[config.mk]
export PLATFORM = ihp-sg13g2
export DESIGN_NAME = mem_port_arbiter
export DESIGN_NICKNAME = d
export VERILOG_FILES = /design/src/rtl/mem_arb_pkg.sv /design/src/rtl/sp_ram_bm.sv /design/src/rtl/mem_port_arbiter.sv
export SDC_FILE = /design/constraint.sdc
export NUM_CORES = 2
export LEC_CHECK = 0
export BUFFER_PORTS_ARGS = -buffer_cell sg13g2_buf_1
export CORE_ASPECT_RATIO = 0.8
export CORE_MARGIN = 20
export CORE_UTILIZATION = 50
export CTS_CLUSTER_SIZE = 5
export DETAILED_ROUTE_END_ITERATION = 8
export PLACE_DENSITY = 0.72
export SETUP_SLACK_MARGIN = 0.2
export SYNTH_ARGS = -nofsm -noshare
export SYNTH_HDL_FRONTEND = slang
export SYNTH_HIERARCHICAL = 1
export SYNTH_SLANG_ARGS = --single-unit
[constraint.sdc]
create_clock -name clk -period 2.6 [get_ports clk]
set_input_delay 0.52 -clock clk [delete_from_list [all_inputs] [get_ports clk]]
set_output_delay 0.52 -clock clk [all_outputs]
set_load 0.02 [all_outputs]
[src/rtl/mem_arb_pkg.sv]
// Shared encodings for the unified-memory port arbiter.
package mem_arb_pkg;

    typedef logic [1:0] owner_t;

    localparam owner_t OWN_NONE = 2'd0;
    localparam owner_t OWN_I    = 2'd1;
    localparam owner_t OWN_D    = 2'd2;

endpackage

[src/rtl/sp_ram_bm.sv]
// Single-port RAM with a registered 1-cycle read and byte-masked write; a write returns the pre-write word.
// Contents are not preloaded here: INIT_FILE is accepted for interface compatibility with the macro wrapper.
module sp_ram_bm #(
    parameter int AW        = 6,
    parameter int DW        = 32,
    parameter     INIT_FILE = ""
) (
    input  logic            clk,
    input  logic            en,
    input  logic [AW-1:0]   addr,
    input  logic [DW/8-1:0] wmask,
    input  logic [DW-1:0]   wdata,
    output logic [DW-1:0]   rdata
);

    logic [DW-1:0] mem_q [2**AW];
    logic [DW-1:0] rdata_q;

    always_ff @(posedge clk) begin
        if (en) begin
            rdata_q <= mem_q[addr];
            for (int k = 0; k < DW/8; k++) begin
                if (wmask[k]) mem_q[addr][k*8 +: 8] <= wdata[k*8 +: 8];
            end
        end
    end

    assign rdata = rdata_q;

endmodule

[src/rtl/mem_port_arbiter.sv]
// Shares one single-port RAM between fetch (I) and data (D); D wins unless fetch has waited MAX_WAIT cycles.
// Define MEM_ARB_STATS_EN to build the contention and forced-grant counters.
module mem_port_arbiter #(
    parameter int AW        = 6,
    parameter int DW        = 32,
    parameter int MAX_WAIT  = 4,
    parameter     INIT_FILE = ""
) (
    input  logic            clk,
    input  logic            reset,
    input  logic            i_req,
    input  logic [AW-1:0]   i_addr,
    output logic            i_gnt,
    input  logic            i_kill,
    output logic            i_rvalid,
    output logic [DW-1:0]   i_rdata,
    input  logic            d_req,
    input  logic [AW-1:0]   d_addr,
    input  logic [DW/8-1:0] d_wmask,
    input  logic [DW-1:0]   d_wdata,
    output logic            d_gnt,
    output logic            d_rvalid,
    output logic [DW-1:0]   d_rdata,
    output logic [31:0]     cnt_conf,
    output logic [31:0]     cnt_force
);
    import mem_arb_pkg::*;

    localparam int WW = $clog2(MAX_WAIT + 1);

    owner_t          owner_q, owner_d;
    logic [WW-1:0]   wait_q, wait_d;
    logic [DW-1:0]   i_hold_q, d_hold_q;
    logic [DW-1:0]   ram_rdata;
    logic            force_i;

    assign force_i = i_req && (wait_q == WW'(MAX_WAIT));
    assign d_gnt   = !reset && d_req && !force_i;
    assign i_gnt   = !reset && i_req && !d_gnt;

    sp_ram_bm #(.AW(AW), .DW(DW), .INIT_FILE(INIT_FILE)) u_ram (
        .clk   (clk),
        .en    (d_gnt || i_gnt),
        .addr  (d_gnt ? d_addr : i_addr),
        .wmask (d_gnt ? d_wmask : '0),
        .wdata (d_wdata),
        .rdata (ram_rdata)
    );

    always_comb begin
        owner_d = OWN_NONE;
        if (d_gnt)      owner_d = OWN_D;
        else if (i_gnt) owner_d = OWN_I;
        wait_d = '0;
        if (i_req && !i_gnt) wait_d = (wait_q == WW'(MAX_WAIT)) ? wait_q : wait_q + WW'(1);
    end

    always_ff @(posedge clk) begin
        if (reset) begin
            owner_q  <= OWN_NONE;
            wait_q   <= '0;
            i_hold_q <= '0;
            d_hold_q <= '0;
        end else begin
            owner_q <= owner_d;
            wait_q  <= wait_d;
            if (owner_q == OWN_I) i_hold_q <= ram_rdata;
            if (owner_q == OWN_D) d_hold_q <= ram_rdata;
        end
    end

    // Gating with reset discards a response still in flight when reset arrives.
    assign i_rvalid = !reset && (owner_q == OWN_I) && !i_kill;
    assign d_rvalid = !reset && (owner_q == OWN_D);
    assign i_rdata  = (owner_q == OWN_I) ? ram_rdata : i_hold_q;
    assign d_rdata  = (owner_q == OWN_D) ? ram_rdata : d_hold_q;

`ifdef MEM_ARB_STATS_EN
    logic [31:0] conf_q, force_q;

    always_ff @(posedge clk) begin
        if (reset) begin
            conf_q  <= '0;
            force_q <= '0;
        end else begin
            if (i_req && d_req) conf_q  <= conf_q + 32'd1;
            if (i_gnt && d_req) force_q <= force_q + 32'd1;
        end
    end

    assign cnt_conf  = conf_q;
    assign cnt_force = force_q;
`else
    assign cnt_conf  = '0;
    assign cnt_force = '0;
`endif

endmodule

* Yosys cells after proc, flatten, opt, wreduce, memory -nomap -nowiden
Memories as Yosys holds them, arrays and structs flattened. A register that Yosys moved wholly into a read port is not among the register bits.
Cells that the tools add are included.
** Storage, ports and cells
- RAM bits :: 2048
- Memories kept :: 1
- Bits in registers :: 69
** Cells by class
- Reduce and logical (&&, ||, !) cells :: 17
- Multiplexer cells :: 18
- Add/subtract/negate cells :: 1
- Equal/unequal tests :: 3
- Bitwise operators :: 1
** Memories
- u_ram.mem_q :: depth 64, width 32, rd ports 1, clocked after memory_dff 1, wr ports 1, line sp_ram_bm.sv:16 : logic [DW-1:0] mem_q [2**AW];
** Operators with widths (count)
- 2-to-1 mux 32 bit :: 2
- 2-to-1 mux 1 bit :: 13
- logical AND 1 bit :: 9
- 2-to-1 mux 6 bit :: 1
- logical NOT 1 bit :: 5
- 2-to-1 mux 4 bit :: 1
- OR reduction 2 bit :: 2
- adder 3 x 1 -> 3 bit (second input constant) :: 1
- equality test 3 bit (second input constant) :: 1
- equality test 2 x 1 -> 1 bit (second input constant) :: 1
- equality test 2 bit (second input constant) :: 1
- 2-to-1 mux 2 bit :: 1
- logical OR 1 bit :: 1
- inverter 1 bit :: 1

* Logic depth before layout (Yosys ltp)
- Depth after elaboration :: 10
- Mapped depth :: 16
- Depth with buffers taken out :: 9

* Modules after synthesis
The synthesis kept the hierarchy.
** Modules (own cells, without submodules)
- sp_ram_bm :: area an instance 182747.0 sq um, seq. area each 101896.7 sq um, instances 1, cells an instance 7322
- mem_port_arbiter :: area an instance 6466.5 sq um, seq. area each 3380.2 sq um, instances 1, cells an instance 312

* Worst setup path before layout
No wires, ideal clock.
- Kind :: input port to flip-flop
- Start :: in reset
- End :: reg u_ram.rdata_q[3], in the netlist u_ram/rdata[3], read port of u_ram.mem_q
- Required time :: 2.469 ns
- Buffers on the path :: 6
- Stages :: 14
- Data arrival time :: 2.063 ns
- Slack :: 0.407 ns
- Cells stage by stage :: buf_4 > nand2b_1 > a21oi_2 > buf_8 > mux2_1 > buf_16 > buf_16 > buf_16 > buf_16 > mux4_1 > mux2_1 > a221oi_1 > and4_1 > a22oi_1
** On the way
- Word-level cells in the longest chain between the ends :: 6
- Elaborated cells between the ends (all ways) :: 8
** Ends and longest elaborated chain
- from (decl) :: line mem_port_arbiter.sv:10 : input logic reset,
- logical NOT 1 bit * :: line mem_port_arbiter.sv:38 : assign d_gnt = !reset && d_req && !force_i;
- logical AND 1 bit * (2 in a row) :: line mem_port_arbiter.sv:38
- net d_gnt :: line mem_port_arbiter.sv:21 : output logic d_gnt,
- logical NOT 1 bit :: line mem_port_arbiter.sv:39 : assign i_gnt = !reset && i_req && !d_gnt;
- logical AND 1 bit :: line mem_port_arbiter.sv:39
- logical OR 1 bit :: line mem_port_arbiter.sv:43 : .en (d_gnt || i_gnt),
- to (decl) :: line sp_ram_bm.sv:17 : logic [DW-1:0] rdata_q;
The timed path passes the listed nets; every way through them passes the cells marked *.
A chain may end at the register's enable or synchronous reset.

* Worst setup path after layout
- Start :: reg wait_q[0]
- End :: reg u_ram.rdata_q[22], in the netlist u_ram/rdata[22], read port of u_ram.mem_q
** On the way
- Word-level cells in the longest chain between the ends :: 7
- Elaborated cells between the ends (all ways) :: 8
** Ends and longest elaborated chain
- from (decl) :: line mem_port_arbiter.sv:32 : logic [WW-1:0] wait_q, wait_d;
- from (signal assigned) :: line mem_port_arbiter.sv:66 : wait_q <= wait_d;
- equality test 3 bit * :: line mem_port_arbiter.sv:37 : assign force_i = i_req && (wait_q == WW'(MAX_WAIT));
- logical AND 1 bit * :: line mem_port_arbiter.sv:37
- logical NOT 1 bit * :: line mem_port_arbiter.sv:38
- logical AND 1 bit * :: line mem_port_arbiter.sv:38
- logical NOT 1 bit :: line mem_port_arbiter.sv:39
- logical AND 1 bit :: line mem_port_arbiter.sv:39
- logical OR 1 bit :: line mem_port_arbiter.sv:43
Every way passes the cells marked *; elsewhere a longest branch is shown, timed or not.

==> impl_metrics.env <==
export IMPL_via_count=69700
export IMPL_synth_cell_types=42
export IMPL_end_kind="register"
export IMPL_slew_violations=0
export IMPL_tap_cells=0
export IMPL_r2r_end="u_ram/rdata[22]"
export IMPL_fin_setup_tns_ps=0
export IMPL_synth_cells=7634
export IMPL_ys_seq_area_frac=0.556
export IMPL_die_width_um=728
export IMPL_crit_path_start_kind="register"
export IMPL_worstMarginPinSlew_ps=447
export IMPL_h_tree_depth=6
export IMPL_design_area_sq_um=237000
export IMPL_via_per_inst=6.27
export IMPL_antenna_found_initial=7
export IMPL_rows=144
export IMPL_ios=185
export IMPL_clock_sinks=2149
export IMPL_ys_flop_type="dfrbpq_1"
export IMPL_hpwl_um=343000
export IMPL_max_cap_violations=0
export IMPL_core_sq_um=374000
export IMPL_crit_fanout=8
export IMPL_fin_skew_ps=18.5
export IMPL_hold_viol_final=0
export IMPL_period_minus_slack_ps=2320
export IMPL_startpoint="wait_q[0]"
export IMPL_ys_warn_count=4
export IMPL_r2r_cells=15
export IMPL_critical_path_class="reg2reg"
export IMPL_utilization=0.633
export IMPL_nets=11200
export IMPL_synth_top_area_cell="dfrbpq_1"
export IMPL_synth_avg_cell_area_sq_um=24.8
export IMPL_setup_viol=0
export IMPL_drt_iter0_markers=4227
export IMPL_final_cell_mix="mux2_1, dfrbpq_1, tiehi"
export IMPL_overflow=0
export IMPL_cp_required_ps=2930
export IMPL_hp_class="in2reg"
export IMPL_cts_tree="built"
export IMPL_yosys_top_cells_area="dfrbpq_1, mux2_1, mux4_1"
export IMPL_r2r_slack_ps=280
export IMPL_slew_headroom=0.822
export IMPL_grt_usage=0.133
export IMPL_vdd_drop_max_v=0.0141
export IMPL_layout_commonest_cell="mux2_1"
export IMPL_dieHeight_um=590
export IMPL_ys_ff_latch=2149
export IMPL_max_clock_path_buffers=4
export IMPL_post_route_period_util=0.892
export IMPL_layout_drive_gt1_share=0.145
export IMPL_cp_arrival_ps=2640
export IMPL_violations="max-fanout violations"
export IMPL_insertion_delay_ps=470
export IMPL_place_area_sq_um=213000
export IMPL_p_total_mw=93.5
export IMPL_initial_core_util=0.506
export IMPL_drcViolationCount=0
export IMPL_grt_pass1_wl_um=653000
export IMPL_drt_wl_total_um=459000
export IMPL_wire_per_inst_um=41.3
export IMPL_cts_clk_slew_worst_paths_ps=20
export IMPL_synth_top_area_share=0.556
export IMPL_syn_to_final_growth_pct=25.2
export IMPL_cts_buffers=511
export IMPL_port_buffers=120
export IMPL_grt_pass1_vias=74700
export IMPL_crit_path_end="u_ram/rdata[22]"
export IMPL_status="finished, violations left"
export IMPL_gp_congestion=0.504
export IMPL_cts_root_buf="buf_16"
export IMPL_cellLeakagePower_nw=10700
export IMPL_regToRegStartpoint="wait_q[0]"
export IMPL_synth_area_sq_um=189000
export IMPL_drtPass1Iterations=5
export IMPL_die_area_sq_um=430000
export IMPL_drv_fanout=1
export IMPL_n_antenna_cell=0
export IMPL_grt_setup_unrepaired="yes"
export IMPL_grt_start_max_net_pins=17
export IMPL_final_antenna_net_count=0
export IMPL_powerDensity_nw_per_um2=394
export IMPL_fmax_mhz=431
cells by family after synthesis:
group / Yosys count / synth area share
xor+xnor: 1 / 0.0000767
buf+inv: 1037 / 0.0788
simple gates: 886 / 0.0421
compound gates: 966 / 0.0569
flops: 2149 / 0.556
mux: 2592 / 0.266
other cells: 3 / 0.000115
cell type report:
cell class	instances	area (sq um)
Clock buffer	529	24000
Clock inverter	1	5.44
Fill cell	16400	137000
Inverter	48	269
Multi-Input combinational cell	4445	69100
Sequential cell	2149	105000
Tie cell	2213	16100
Timing Repair Buffer	1735	22300
repair_timing:
action / CTS / global route
pin swaps: 3 / 12
hold buffers: 0 / 0
setup buffers: 5 / 0
resized for setup: 14 / 32
endpoints found under the setup margin: 52 / 219
flip-flops by register name, summed over array words and instances, names as in the netlist:
register / cells
u_ram/rdata: 32
owner_q: 2
wait_q: 3
i_hold_q: 32
u_ram/mem_q: 2048
d_hold_q: 32
per-stage QoR:
stage	setup WS [ps]	std cells	hold WS, ps
after detailed placement	-544	10600	297
after floorplan	407	9844	282
after global placement	-315	10600	294
final	282	11100	271
after CTS	201	11100	96.5
after global routing	93.8	11100	113
synthesized netlist by cell type, types with 28 or more instances:
master,n
a21o_1,67
a21oi_1,148
a221oi_1,202
a22oi_1,368
and2_1,58
and4_1,28
buf_1,330
buf_16,41
buf_2,75
buf_4,342
buf_8,201
dfrbpq_1,2149
inv_1,46
mux2_1,2388
mux2_2,46
mux4_1,158
nand2_1,132
nand2b_1,67
nand3_1,78
nor2_1,249
nor2_2,54
nor2b_1,87
nor3_1,29
o21ai_1,180
critical path, cell delays in order, from the launching register on:
cell and delay, ps:
dfrbpq_1 230, nor2b_2 60, a21oi_2 90, buf_8 100, mux2_2 240, buf_8 120
buf_4 80, nor2b_2 100, buf_2 120, buf_1 110, buf_8 110, a221oi_1 160
a21oi_1 70, o21ai_1 280, and4_1 240, a22oi_1 60
worst min path at each step:
stage	slack, ps	startpoint	end	cells after the start
floorplan	280	u_ram/mem_q[29][26]	u_ram/mem_q[29][26]	2
global placement	290	u_ram/mem_q[16][26]	u_ram/mem_q[16][26]	2
detailed placement	300	u_ram/mem_q[24][27]	u_ram/mem_q[24][27]	2
CTS	100	d_req	owner_q[0]	2
global route	110	d_req	owner_q[0]	2
finish	270	d_req	owner_q[0]	2
metal layers:
layer | routed length, um | vias up | GRT usage | share of wire
Metal5 | 1720 | - | 0.00129 | 0.0038
Metal4 | 17800 | 89 | 0.00658 | 0.039
Metal3 | 221000 | 1914 | 0.236 | 0.48
Metal2 | 219000 | 33500 | 0.295 | 0.48
Metal1 | - | 34300 | - | -
power by group:
part           internal (mW)  switching (mW)
clock                   29.5            12.2
sequential              46.1           0.435
combinational           2.25            2.94
total                   77.9            15.6
No activity file was read; power rests on OpenSTA's default activity.
